===== config.mk =====
export PLATFORM = ihp-sg13g2
export DESIGN_NAME = knn_scheduler
export DESIGN_NICKNAME = d
export VERILOG_FILES = /design/src/rtl/knn_scheduler.sv
export SDC_FILE = /design/constraint.sdc
export NUM_CORES = 1
export LEC_CHECK = 0
export BUFFER_PORTS_ARGS = -buffer_cell sg13g2_buf_4
export CORE_MARGIN = 18
export CORE_UTILIZATION = 50
export CTS_CLUSTER_DIAMETER = 200
export CTS_CLUSTER_SIZE = 5
export DETAILED_ROUTE_END_ITERATION = 16
export GPL_ROUTABILITY_DRIVEN = 0
export MAX_ROUTING_LAYER = Metal4
export PLACE_DENSITY = 0.81
export SYNTH_ARGS = -nofsm -noshare
export SYNTH_HDL_FRONTEND = slang
export SYNTH_SLANG_ARGS = --single-unit

===== constraint.sdc =====
create_clock -name clk -period 2.1 [get_ports clk]
set_input_delay 0.105 -clock clk [delete_from_list [all_inputs] [get_ports clk]]
set_output_delay 0.105 -clock clk [all_outputs]
set_load 0.1 [all_outputs]

===== src/rtl/knn_scheduler.sv =====
// Sequences a distance calculator over chunked training samples and keeps the K nearest (distance, type).
// Define KNN_VOTE_EN to add the majority-vote stage and the class_out port.
module knn_scheduler #(
  parameter int M            = 4,
  parameter int N            = 4,
  parameter int W            = 16,
  parameter int MAX_ELEMENTS = 8,
  parameter int TYPE_W       = 2,
  parameter int K            = 3,
  parameter int NUM_SAMPLES  = 16,
  parameter int ADDR_W       = 8
) (
  input  logic                           clk,
  input  logic                           rst,
  input  logic                           start,
  output logic                           busy,
  output logic                           done,
  output logic                           mem_rd_en,
  output logic [ADDR_W-1:0]              mem_addr,
  input  logic [MAX_ELEMENTS*W+TYPE_W-1:0] mem_rd_data,
  output logic                           dc_ready,
  output logic [W*M*N-1:0]               dc_training_data,
  output logic [TYPE_W-1:0]              dc_training_type,
  input  logic [W-1:0]                   dc_distance,
  input  logic [TYPE_W-1:0]              dc_data_type,
  input  logic                           dc_done,
  input  logic                           dc_data_request,
  output logic [K*W-1:0]                 knn_dist,
  output logic [K*TYPE_W-1:0]            knn_type
`ifdef KNN_VOTE_EN
  ,
  output logic [TYPE_W-1:0]              class_out
`endif
);

  localparam int CHUNKS    = (M*N + MAX_ELEMENTS - 1) / MAX_ELEMENTS;
  localparam int SAMPLE_W  = (NUM_SAMPLES > 1) ? $clog2(NUM_SAMPLES) : 1;
  localparam int CHUNK_W   = (CHUNKS > 1) ? $clog2(CHUNKS) : 1;
  localparam int LANE_BITS = (MAX_ELEMENTS*W < W*M*N) ? MAX_ELEMENTS*W : W*M*N;
  localparam int CNT_W     = $clog2(K + 1);
  localparam logic [W-1:0]        DIST_INIT   = {1'b0, {(W-1){1'b1}}};
  localparam logic [SAMPLE_W-1:0] LAST_SAMPLE = SAMPLE_W'(NUM_SAMPLES - 1);

  typedef enum logic [2:0] {
    IDLE, FETCH, LOAD, KICK, WAIT_DC, INSERT,
`ifdef KNN_VOTE_EN
    VOTE,
`endif
    FINISH
  } state_t;

  state_t              state;
  logic [SAMPLE_W-1:0] sample;
  logic [CHUNK_W-1:0]  chunk;
  logic [W-1:0]        new_dist;
  logic [TYPE_W-1:0]   new_type;
  logic [W-1:0]        dist_q   [K];
  logic [TYPE_W-1:0]   type_q   [K];
  logic [W-1:0]        dist_ins [K];
  logic [TYPE_W-1:0]   type_ins [K];
  logic [K-1:0]        lt;
  logic [W*M*N-1:0]    chunk_ext;

  function automatic logic [ADDR_W-1:0] addr_of(input logic [SAMPLE_W-1:0] s,
                                                input logic [CHUNK_W-1:0] c);
    return ADDR_W'(s) * ADDR_W'(CHUNKS) + ADDR_W'(c);
  endfunction

  always_comb begin
    chunk_ext = '0;
    chunk_ext[LANE_BITS-1:0] = mem_rd_data[TYPE_W +: LANE_BITS];
  end

  // lt is monotone over a sorted list, so lt[j-1] set means the new entry landed below j.
  always_comb begin
    for (int unsigned j = 0; j < K; j++) lt[j] = new_dist < dist_q[j];
    dist_ins[0] = lt[0] ? new_dist : dist_q[0];
    type_ins[0] = lt[0] ? new_type : type_q[0];
    for (int unsigned j = 1; j < K; j++) begin
      dist_ins[j] = lt[j-1] ? dist_q[j-1] : (lt[j] ? new_dist : dist_q[j]);
      type_ins[j] = lt[j-1] ? type_q[j-1] : (lt[j] ? new_type : type_q[j]);
    end
  end

  always_comb begin
    knn_dist = '0;
    knn_type = '0;
    for (int unsigned j = 0; j < K; j++) begin
      knn_dist[j*W +: W]           = dist_q[j];
      knn_type[j*TYPE_W +: TYPE_W] = type_q[j];
    end
  end

`ifdef KNN_VOTE_EN
  logic [TYPE_W-1:0] cand;
  logic [TYPE_W-1:0] best_class;
  logic [CNT_W-1:0]  best_cnt;
  logic [CNT_W-1:0]  cnt;

  always_comb begin
    cnt = '0;
    for (int unsigned j = 0; j < K; j++)
      if (type_q[j] == cand) cnt = cnt + CNT_W'(1);
  end
`endif

  always_ff @(posedge clk) begin
    if (rst) begin
      state            <= IDLE;
      busy             <= 1'b0;
      done             <= 1'b0;
      mem_rd_en        <= 1'b0;
      mem_addr         <= '0;
      dc_ready         <= 1'b0;
      dc_training_data <= '0;
      dc_training_type <= '0;
      sample           <= '0;
      chunk            <= '0;
      new_dist         <= '0;
      new_type         <= '0;
      for (int unsigned j = 0; j < K; j++) begin
        dist_q[j] <= DIST_INIT;
        type_q[j] <= '0;
      end
`ifdef KNN_VOTE_EN
      cand       <= '0;
      best_class <= '0;
      best_cnt   <= '0;
      class_out  <= '0;
`endif
    end else begin
      mem_rd_en <= 1'b0;
      dc_ready  <= 1'b0;
      done      <= 1'b0;
      case (state)
        IDLE: if (start) begin
          busy      <= 1'b1;
          sample    <= '0;
          chunk     <= '0;
          mem_addr  <= '0;
          mem_rd_en <= 1'b1;
          for (int unsigned j = 0; j < K; j++) begin
            dist_q[j] <= DIST_INIT;
            type_q[j] <= '0;
          end
`ifdef KNN_VOTE_EN
          class_out <= '0;
`endif
          state <= FETCH;
        end
        FETCH: state <= LOAD;
        LOAD: begin
          dc_training_data <= chunk_ext;
          if (chunk == '0) dc_training_type <= mem_rd_data[TYPE_W-1:0];
          dc_ready <= 1'b1;
          state    <= KICK;
        end
        KICK: state <= WAIT_DC;
        WAIT_DC: begin
          if (dc_done) begin
            new_dist <= dc_distance;
            new_type <= dc_data_type;
            state    <= INSERT;
          end else if (dc_data_request) begin
            chunk     <= chunk + CHUNK_W'(1);
            mem_addr  <= addr_of(sample, chunk + CHUNK_W'(1));
            mem_rd_en <= 1'b1;
            state     <= FETCH;
          end
        end
        INSERT: begin
          for (int unsigned j = 0; j < K; j++) begin
            dist_q[j] <= dist_ins[j];
            type_q[j] <= type_ins[j];
          end
          if (sample < LAST_SAMPLE) begin
            sample    <= sample + SAMPLE_W'(1);
            chunk     <= '0;
            mem_addr  <= addr_of(sample + SAMPLE_W'(1), '0);
            mem_rd_en <= 1'b1;
            state     <= FETCH;
          end else begin
`ifdef KNN_VOTE_EN
            cand       <= '0;
            best_class <= '0;
            best_cnt   <= '0;
            state      <= VOTE;
`else
            done  <= 1'b1;
            state <= FINISH;
`endif
          end
        end
`ifdef KNN_VOTE_EN
        // Strict > while scanning upward keeps the smaller class on equal counts.
        VOTE: begin
          if (cnt > best_cnt) begin
            best_cnt   <= cnt;
            best_class <= cand;
          end
          if (cand == '1) begin
            class_out <= (cnt > best_cnt) ? cand : best_class;
            done      <= 1'b1;
            state     <= FINISH;
          end else begin
            cand <= cand + TYPE_W'(1);
          end
        end
`endif
        FINISH: begin
          busy  <= 1'b0;
          state <= IDLE;
        end
        default: state <= IDLE;
      endcase
    end
  end

endmodule


After elaboration in Yosys (flattened, before gate mapping)
Memory sizes are Yosys's and may differ from the RTL's.
Index checks and enable logic that the tools add are counted.
Operators by class
  $lt $le $gt $ge: 4
  equal/unequal tests: 11
  reductions and logical operators: 11
  $add $sub $neg: 3
  mux-type cells: 57
  bitwise gates (word level): 14
Operators with widths (count)
  two-way mux 16 bit: 11
  less-than comparator 16 bit: 3
  two-way mux 8 bit: 4
  case mux 8 bit (3 select lines): 1
  two-way mux 2 bit: 11
  two-way mux 1 bit: 19
  case mux 3 bit (6 select lines): 1
  two-way mux 3 bit: 4
  bitwise OR 1 bit: 12
  == test 3 bit (second input constant): 3
  two-way mux 4 bit: 2
  != test 2 bit (second input constant): 4
  case mux 4 bit (2 select lines): 1
  AND reduction 2 bit: 4
  adder 5 x 1 -> 6 bit: 1
  == test 3 x 2 -> 1 bit (second input constant): 2
  case mux 1 bit (3 select lines): 2
  AND reduction 5 bit: 1
  adder 4 x 1 -> 4 bit (second input constant): 1
  less-than comparator 4 bit (second input constant): 1
  nonzero test 2 bit: 2
  == test 3 x 1 -> 1 bit (second input constant): 1
  zero test 3 bit: 1
  != test 3 bit (second input constant): 1
  6 further kinds: 7
Storage, ports and cells
  output and inout port bits: 324
  memories: 2
  RAM bits: 54
  bits in registers: 168
  word-level logic and storage cells: 114
Memory list
  dist_q: words 3, bits a word 16, rd ports 3, clocked after Yosys merged registers in 0, wr ports 3, line 57  | logic [W-1:0] dist_q [K];
  type_q: words 3, bits a word 2, rd ports 3, clocked after Yosys merged registers in 0, wr ports 3, line 58  | logic [TYPE_W-1:0] type_q [K];

Longest topological paths before layout
Gate-level depths: netlist of run 1.
  word-level depth: 6
  depth in mapped cells: 12
  mapped depth without buffers: 8

Worst setup path before layout of run 1
No wires, ideal clock.
  path type: register to register
  from: memory dist_q[1][15] (netlist: dist_q[0][31])
  to: memory dist_q[2][15] (netlist: dist_q[0][47])
  path buffers: 2
  library setup time: 121 ps
  period minus slack after synthesis: 1861 ps
  cell stages (with the launch flop): 11
  data required time: 1979 ps
  path slack: 239 ps
  data arrival time: 1740 ps
  cell sequence: dfrbpq_1 -> xnor2_1 -> nand4_1 -> nor4_2 -> nand2_2 -> a21oi_2 -> o21ai_1 -> o21ai_1 -> buf_4 -> buf_16 -> a21o_1
RTL lines (line)
  start: declaration: 57

==> results of run 1 <==
[power by group through the flow]
| stage | Clock (mW) | Sequential, mW | Combinational, mW |
|---|---|---|---|
| 2_1_floorplan | 0 | 6.71 | 1.05 |
| 3_3_place_gp | 0 | 5.99 | 2.33 |
| 3_5_place_dp | 0 | 6.00 | 2.35 |
| 4_1_cts | 5.11 | 5.96 | 2.54 |
| 5_1_grt | 5.36 | 6.00 | 2.77 |
| 6_report | 5.18 | 5.98 | 2.67 |
[flip-flops by register name (all words and copies together), names as in the netlist]
signal / flops
state: 3
new_dist: 16
done: 1
sample: 4
dist_q: 48
mem_rd_en: 1
dc_training_data: 128
new_type: 2
dc_ready: 1
type_q: 6
dc_training_type: 2
busy: 1
mem_addr: 5
[through the flow]
stage	worst slack, ns	utilization
4_1_cts	0.235	0.795
6_report	0.223	0.795
3_3_place_gp	0.362	0.673
2_1_floorplan	0.239	-
5_1_grt	0.0687	0.795
3_5_place_dp	0.255	0.673
[worst max-delay path, cell delays in order, from the launching register on]
cell and delay [ns]:
dfrbpq_1 0.25, buf_1 0.15, xor2_1 0.11, nor4_2 0.17, o21ai_1 0.07, or3_1 0.14, o21ai_1 0.21, nor2_1 0.21
buf_4 0.14, buf_2 0.12, a221oi_1 0.16
[cell families after synthesis]
logic type,synth area share
buffers and inverters,0.117
multiplexers,0.000906
AND/OR/NAND/NOR,0.193
AO/OA/AOI/OAI,0.142
flip-flops,0.533
XOR/XNOR,0.0130
other,0.000725
[worst max-delay path by stage]
stage	start	end	slack, ns
floorplan	dist_q[0][31]	dist_q[0][47]	0.24
global placement	new_dist[13]	dist_q[0][18]	0.36
detailed placement	new_dist[13]	dist_q[0][24]	0.26
CTS	new_dist[13]	dist_q[0][24]	0.24
global route	new_dist[13]	dist_q[0][25]	0.07
finish	new_dist[13]	dist_q[0][24]	0.22
[cell type report]
class / instances / area [sq um]
repair buffers: 598 / 8210
clock inverters: 1 / 7.26
flip-flops and latches: 218 / 10700
clock buffers: 57 / 2390
tie cells: 349 / 2530
fillers: 1331 / 8040
multi-input cells: 784 / 6980
inverters: 74 / 403
[layer usage]
| metal | up-vias | global-route usage |
|---|---|---|
| Metal5 | - | - |
| Metal4 | 0 | 0.0239 |
| Metal3 | 710 | 0.219 |
| Metal2 | 5755 | 0.408 |
| Metal1 | 5537 | - |
[placed cells by master (no fill, tap or decap), types with 2 or more instances in the layout]
cell           count
buf_4            346
nand2_1          319
dfrbpq_1         218
tiehi            218
a21oi_1          173
dlygate4sd3_1    147
tielo            131
buf_1             98
inv_1             74
buf_16            48
a221oi_1          40
nor2_1            32
nor3_1            30
a22oi_1           30
o21ai_1           29
and2_1            24
nand2b_1          23
nor2b_1           15
xor2_1            12
nand3_1           11
buf_8             10
or2_1              6
nand4_1            6
a21o_1             6
xnor2_1            6
buf_2              6
or3_1              5
nor4_1             3
nor2b_2            2
nor4_2             2
nor2_2             2
a21oi_2            2
[timing repair]
item / in CTS / in global routing
endpoints found under the hold margin: 147 / 0
hold buffers: 147 / 0
setup buffers: 0 / 0
==> impl_metrics.json, run 1 <==
{
  "p_int_mw": 10.2,
  "wirelength_um": 68200,
  "hold_ws_ns": 0.0221,
  "cap_violations": 0,
  "syn_area_per_cell_sq_um": 15.4,
  "placed_area_sq_um": 26400,
  "swShare": 0.265,
  "cts_buffers": 53,
  "num_rows": 52,
  "holdPathEnd": "new_dist[13]",
  "n_tap_cell": 0,
  "comb_power_share": 0.193,
  "top_layer": "Metal4",
  "max_freq_mhz": 533,
  "ys_warn_count": 1,
  "min_path_cells": 3,
  "drv_slew": 0,
  "min_period_over_period": 0.894,
  "grt_usage": 0.217,
  "synth_cell_type_count": 37,
  "drv_fanout": 0,
  "area_growth_pct": 55.8,
  "htree_levels": 3,
  "critPathArrivalTime_ns": 2.04,
  "clkPwrFrac": 0.375,
  "wl_per_cell_um": 32.8,
  "p_leak_nw": 833,
  "port_buffers": 345,
  "fin_total_pwr_mw": 13.8,
  "wl_metal4_um": 6020,
  "drive_gt1_frac": 0.203,
  "viasPerCell": 5.77,
  "end_kind": "flip-flop",
  "detail-route-antenna-nets": 0,
  "synthTopCellsByArea": "dfrbpq_1 (53%), nand2_1 (12%), a21oi_1 (7.8%), buf_1 (7.0%), a221oi_1 (2.9%)",
  "die_w_um": 236,
  "stdcell_count": 2081,
  "worstSetupStartpointType": "flip-flop",
  "core_area_sq_um": 39200,
  "drt-pass1-iter-count": 5,
  "clock_sinks": 218,
  "diodes": 0,
  "yosysTopAreaCell": "dfrbpq_1",
  "synth_flop_cell": "dfrbpq_1",
  "clock_path_buffers": 3,
  "clk_latency_ns": 0.32,
  "clock_skew_ns": 0.00848,
  "run_status": "finished, final reports clean",
  "rr_worst_depth": 10,
  "worstPathRequired_ns": 2.27,
  "antenna_found_initial": 0,
  "root_buffer": "buf_8",
  "num_vias": 12000,
  "netlist_instances": 1298,
  "grt_pass1_wl_um": 98500,
  "finalHoldViolCount": 0,
  "dr_wl_metal3_um": 27000,
  "hp-class": "in -> reg",
  "ys_top_cells_by_count": "nand2_1 (319), dfrbpq_1 (218), buf_1 (192)",
  "reg2reg_to": "dist_q[0][24]",
  "fp.dieArea_sq_um": 55800,
  "pwr-share-seq": 0.432,
  "cts_resized": 0,
  "synth_top_area_share": 0.533,
  "fin_crit_ns": 1.88,
  "io_pins": 477,
  "syn_area_sq_um": 20000,
  "final_cell_area_sq_um": 31200,
  "grt_max_degree": 9,
  "rsz0062_at_grt": "no",
  "dpl.hpwl_um": 45200,
  "worstSetupPathType": "reg -> reg",
  "clkTransAtPathRegs_ns": 0.02,
  "tns_ns": 0,
  "timing.rr.start": "new_dist[13]",
  "setup_violations": 0,
  "ir_worst_vdd_mv": 28.8,
  "grt_pass1_vias": 12000,
  "fin_nets": 2231,
  "cts_tree": "built",
  "timing.slew.headroom": 0.823,
  "wl_metal2_um": 35200,
  "drc": 0,
  "power.net_switching_mw": 3.66,
  "grt_overflow_total": 0,
  "dp_cells": 1876,
  "ys_seq_area_frac": 0.533,
  "synth_most_common_cell": "nand2_1",
  "power_density_nw_per_um2": 443,
  "drtIter0Drc": 988,
  "yosys_register_bits": 218,
  "initial_core_util": 0.510,
  "die_y_um": 236,
  "hp-start": "dc_distance[13]",
  "tightest_slew_ns": 0.443,
  "rrSetupSlack_ns": 0.22,
  "cp_max_fo": 8
}
Note: power is estimated with default switching activity, not from simulation.
==> run 2: changes to the inputs <==
--- a/config.mk
+++ b/config.mk
@@ -13,7 +13,7 @@
 export DETAILED_ROUTE_END_ITERATION = 16
 export GPL_ROUTABILITY_DRIVEN = 0
 export MAX_ROUTING_LAYER = Metal4
-export PLACE_DENSITY = 0.81
+export PLACE_DENSITY = 0.82
 export SYNTH_ARGS = -nofsm -noshare
 export SYNTH_HDL_FRONTEND = slang
 export SYNTH_SLANG_ARGS = --single-unit
==> impl_metrics.json, run 2 (synthesis gave the netlist of run 1 again) <==
{
  "cp_num_buf_inv": 1,
  "ir_worst_vdd_mv": 10.3,
  "grt_pass1_vias": 12200,
  "cts_tree": "built",
  "dpl.hpwl_um": 45400,
  "tightest_slew_ns": 0.449,
  "cpPeakStageDelay_ns": 0.29,
  "cts_buffers": 53,
  "timing.slew.headroom": 0.821,
  "cpMaxStageDelayCell": "dfrbpq_1",
  "run_status": "finished, final reports clean",
  "setup_violations": 0,
  "drc": 0,
  "num_rows": 52,
  "rrSetupSlack_ns": 0.19,
  "die_w_um": 236,
  "min_period_over_period": 0.908,
  "antenna_found_initial": 0,
  "fin_total_pwr_mw": 13.9,
  "stdcell_count": 2089,
  "grt_overflow_total": 0,
  "holdPathEnd": "state[2]",
  "critPathArrivalTime_ns": 2.08,
  "die_y_um": 236,
  "max_freq_mhz": 525,
  "clock_path_buffers": 3,
  "worstPathRequired_ns": 2.27,
  "wl_per_cell_um": 33.3,
  "htree_levels": 3,
  "drt-pass1-iter-count": 5,
  "grt_pass1_wl_um": 101000,
  "post-route-util": 0.796,
  "hp-start": "start",
  "p_leak_nw": 831,
  "grt_usage": 0.222,
  "fp.dieArea_sq_um": 55800,
  "initial_core_util": 0.510,
  "clock_sinks": 218,
  "detail-route-antenna-nets": 0,
  "hp-class": "in -> reg",
  "drtIter0Drc": 1213,
  "largest_reg_flops": 128,
  "top_register": "dc_training_data",
  "diodes": 0,
  "power_density_nw_per_um2": 444,
  "viasPerCell": 5.84,
  "root_buffer": "buf_8",
  "n_tap_cell": 0,
  "min_path_cells": 3,
  "timing.rr.start": "new_dist[15]",
  "core_area_sq_um": 39200,
  "clock_skew_ns": 0.00806,
  "drv_fanout": 0,
  "drive_gt1_frac": 0.201,
  "finalHoldViolCount": 0,
  "dp_cells": 1883,
  "fin_nets": 2239,
  "layout_commonest_cell": "buf_4",
  "clk_latency_ns": 0.31,
  "nFillCells": 1336,
  "final_cell_mix": "buf_4 (345), nand2_1 (319), dfrbpq_1 (218), tiehi (218), a21oi_1 (173)",
  "end_kind": "flip-flop",
  "rr_worst_depth": 9,
  "rsz0062_at_grt": "yes",
  "cap_violations": 0,
  "num_vias": 12200,
  "port_buffers": 345,
  "drv_slew": 0,
  "path_delay_family": "compound AO/OA/AOI/OAI gates",
  "cpMostUsedCell": "o21ai_1",
  "worstSetupPathType": "reg -> reg",
  "worstSetupStartpointType": "flip-flop",
  "tns_ns": 0,
  "io_pins": 477,
  "area_growth_pct": 56.0,
  "path_cells": "xnor2_1 -> nand4_1 -> nor4_2 -> nand2_2 -> a21oi_2 -> o21ai_1 -> o21ai_1 -> buf_1 -> a221oi_1",
  "wirelength_um": 69500,
  "grt_max_degree": 9,
  "cp_max_fo": 8,
  "clkTransAtPathRegs_ns": 0.02,
  "largestRegisters": "dc_training_data: 128 flops, dist_q: 48 flops, new_dist: 16 flops",
  "reg2reg_to": "dist_q[0][41]",
  "fin_crit_ns": 1.91
}
==> run 2: changes by cell type in the layout (fill, tap and decap cells not counted) <==
| cell | previous run | this run |
|---|---|---|
| buf_2 | 6 | 5 |
| buf_8 | 10 | 9 |
| buf_1 | 98 | 108 |
| buf_4 | 346 | 345 |
| dlygate4sd3_1 | 147 | 148 |
==> run 2: layout make-up <==
| cell class | count | area (sq um) | area share |
|---|---|---|---|
| clock buffers | 57 | 2390 | 0.0765 |
| clock inverters | 1 | 7.26 | 0.000232 |
| inverters | 74 | 403 | 0.0129 |
| multi-input cells | 784 | 6980 | 0.223 |
| flip-flops and latches | 218 | 10700 | 0.342 |
| tie cells | 349 | 2530 | 0.0811 |
| repair buffers | 606 | 8250 | 0.264 |
==> run 2: stage by stage <==
stage,area [sq um],worst slack [ns],hold WS [ns]
5_1_grt,31200,-0.000937,0.0645
4_1_cts,31200,0.211,0.00430
6_report,31200,0.194,0.0767
3_5_place_dp,26400,0.233,0.277
3_3_place_gp,26400,0.322,0.276
2_1_floorplan,22500,0.239,0.211
==> run 2: worst max path at each step <==
stage | start | endpoint | cells past startpoint
global placement | new_dist[15] | dist_q[0][33] | 9
detailed placement | new_dist[9] | dist_q[0][41] | 9
global route | new_dist[9] | dist_q[0][41] | 9
CTS | new_dist[15] | dist_q[0][33] | 9
finish | new_dist[15] | dist_q[0][41] | 9
floorplan | dist_q[0][31] | dist_q[0][47] | 10
==> run 2: power by group <==
| part | internal (mW) | total [mW] | switching (mW) |
|---|---|---|---|
| Clock | 3.61 | 5.19 | 1.57 |
| Combinational | 0.713 | 2.69 | 1.98 |
| Sequential | 5.85 | 5.98 | 0.133 |
| Total | 10.2 | 13.9 | 3.68 |
==> run 2: layer usage <==
layer,track usage,vias to the layer above,wire [um],part of all wire
Metal3,0.224,770,27600,0.40
Metal5,-,-,0,0
Metal2,0.420,5862,35600,0.51
Metal1,-,5563,-,-
Metal4,0.0219,0,6350,0.091
==> run 2: worst min-delay path: cells and delay by family <==
| kind | cells | cell delay, ns |
|---|---|---|
| compound gates | 1 | 0.10 |
| simple gates | 1 | 0.08 |
| buf+inv | 1 | 0.06 |
==> run 2: what timing repair did <==
item | CTS | global route
hold buffers | 147 | 1
setup buffers | 0 | 0
setup endpoints to repair | 0 | 2
hold endpoints to repair | 147 | 1
gates resized for setup | 0 | 1
==> run 3: changes to the inputs <==
--- a/config.mk
+++ b/config.mk
@@ -7,13 +7,15 @@
 export LEC_CHECK = 0
 export BUFFER_PORTS_ARGS = -buffer_cell sg13g2_buf_4
 export CORE_MARGIN = 18
-export CORE_UTILIZATION = 50
+export CORE_UTILIZATION = 51
+export CTS_BUF_LIST = sg13g2_buf_2 sg13g2_buf_4 sg13g2_buf_8
 export CTS_CLUSTER_DIAMETER = 200
 export CTS_CLUSTER_SIZE = 5
 export DETAILED_ROUTE_END_ITERATION = 16
 export GPL_ROUTABILITY_DRIVEN = 0
 export MAX_ROUTING_LAYER = Metal4
-export PLACE_DENSITY = 0.82
+export PLACE_DENSITY = 0.83
+export RECOVER_POWER = 50
 export SYNTH_ARGS = -nofsm -noshare
 export SYNTH_HDL_FRONTEND = slang
 export SYNTH_SLANG_ARGS = --single-unit
==> impl_metrics.json, run 3 (synthesis gave the netlist of run 1 again) <==
{
  "grt_max_degree": 9,
  "n_tap_cell": 0,
  "diodes": 0,
  "dpl.hpwl_um": 44100,
  "ir_worst_vdd_mv": 11.7,
  "fin_nets": 2229,
  "path_cells": "xor2_1 -> nor4_2 -> o21ai_1 -> or3_1 -> o21ai_1 -> and4_1 -> buf_1 -> and2_1 -> a221oi_1",
  "htree_levels": 3,
  "viasPerCell": 5.82,
  "hp-class": "in -> reg",
  "power_density_nw_per_um2": 410,
  "max_freq_mhz": 533,
  "setup_violations": 0,
  "worstSetupStartpointType": "flip-flop",
  "final_cell_mix": "nand2_1 (319), buf_1 (297), dfrbpq_1 (218), tiehi (218), a21oi_1 (173)",
  "die_y_um": 234,
  "p_leak_nw": 866,
  "port_buffers": 345,
  "cts_setup_buffers": 0,
  "tns_ns": 0,
  "clock_path_buffers": 3,
  "cp_max_fo": 8,
  "root_buffer": "buf_8",
  "timing.slew.headroom": 0.800,
  "clock_skew_ns": 0.0197,
  "cts_tree": "built",
  "num_rows": 52,
  "area_growth_pct": 43.3,
  "grt_usage": 0.208,
  "rr_worst_depth": 9,
  "critPathArrivalTime_ns": 2.02,
  "worstSetupPathType": "reg -> reg",
  "die_w_um": 234,
  "drive_gt1_frac": 0.108,
  "reg2reg_to": "dist_q[0][30]",
  "antenna_found_initial": 0,
  "num_vias": 12100,
  "cpMostUsedCell": "o21ai_1",
  "largestRegisters": "dc_training_data: 128 flops, dist_q: 48 flops, new_dist: 16 flops",
  "clkTransAtPathRegs_ns": 0.03,
  "drtIter0Drc": 1136,
  "layout_commonest_cell": "nand2_1",
  "grt_overflow_total": 0,
  "run_status": "finished, final reports clean",
  "wirelength_um": 67000,
  "critPathCapture": "dist_q[0][30]",
  "tightest_slew_ns": 0.502,
  "drt-pass1-iter-count": 5,
  "fin_total_pwr_mw": 11.8,
  "grt_pass1_wl_um": 93400,
  "initial_core_util": 0.515,
  "cts_buffers": 53,
  "clock_sinks": 218,
  "grt_pass1_vias": 11800,
  "path_delay_family": "simple AND/OR/NAND/NOR gates",
  "timing.rr.start": "new_dist[12]",
  "worst-path-stages": 9,
  "io_pins": 477,
  "end_kind": "flip-flop",
  "cp_num_buf_inv": 1,
  "cap_violations": 0,
  "top_register": "dc_training_data",
  "drv_slew": 0,
  "cpPeakStageDelay_ns": 0.28,
  "drv_fanout": 0,
  "clk_latency_ns": 0.29,
  "cpMaxStageDelayCell": "dfrbpq_1",
  "worstPathRequired_ns": 2.24,
  "fp.dieArea_sq_um": 54800,
  "finalHoldViolCount": 0,
  "core_area_sq_um": 38900,
  "wl_per_cell_um": 32.2,
  "drc": 0,
  "rsz0062_at_grt": "no",
  "cp-startpoint": "new_dist[12]",
  "detail-route-antenna-nets": 0,
  "rrSetupSlack_ns": 0.22,
  "min_period_over_period": 0.893,
  "largest_reg_flops": 128,
  "fin_crit_ns": 1.88
}
run 3: final cells by class:
cell class / count / area [sq um]
clock buffer: 57 / 1340
fill: 1618 / 10200
clock inverter: 1 / 7.26
sequential: 218 / 10700
tie: 349 / 2530
timing repair buffer: 596 / 6750
inverter: 74 / 403
multi-input combinational: 784 / 6980
run 3: layer usage:
layer,track usage,vias to the layer above,routed length [um]
Metal4,0.0210,0,6520
Metal5,-,-,0
Metal1,-,5546,-
Metal2,0.388,5729,34100
Metal3,0.213,817,26500
run 3: report_power, final:
| group | total, mW | switching [mW] | internal (mW) |
|---|---|---|---|
| sequential | 5.97 | 0.122 | 5.84 |
| combinational | 2.51 | 1.95 | 0.554 |
| clock | 3.29 | 1.29 | 1.99 |
| total | 11.8 | 3.37 | 8.39 |
run 3: what timing repair did:
item	CTS	global route
hold buffers	141	2
endpoints found under the setup margin	0	1
resized for setup	0	1
hold endpoints to repair	140	2
run 3: worst min-delay path by stage:
| stage | from | cells past startpoint | end |
|---|---|---|---|
| 6_report | dc_distance[11] | 3 | new_dist[11] |
| 5_1_grt | dc_distance[11] | 3 | new_dist[11] |
| 4_1_cts | mem_rd_data[100] | 3 | dc_training_data[98] |
| 3_5_place_dp | rst | 2 | new_type[0] |
| 3_3_place_gp | rst | 2 | new_type[0] |
| 2_1_floorplan | mem_rd_data[2] | 2 | dc_training_data[0] |
run 3: worst min-delay path, stage by stage:
cell	delay, ns
buf_4	0.06
nand2_1	0.04
a21oi_1	0.06
run 3: metrics by stage:
stage / setup slack (ns) / hold slack [ns] / instances / cell area (sq um) / util
finish: 0.224 / 0.0202 / 2079 / 28700 / 0.738
global route: 0.0872 / 0.00627 / 2079 / 28700 / 0.738
CTS: 0.111 / 0.00182 / 2077 / 30100 / 0.774
detailed placement: 0.242 / 0.254 / 1878 / 26400 / 0.680
global placement: 0.319 / 0.247 / 1878 / 26400 / 0.680
floorplan: 0.239 / 0.211 / 1645 / 22500 / -
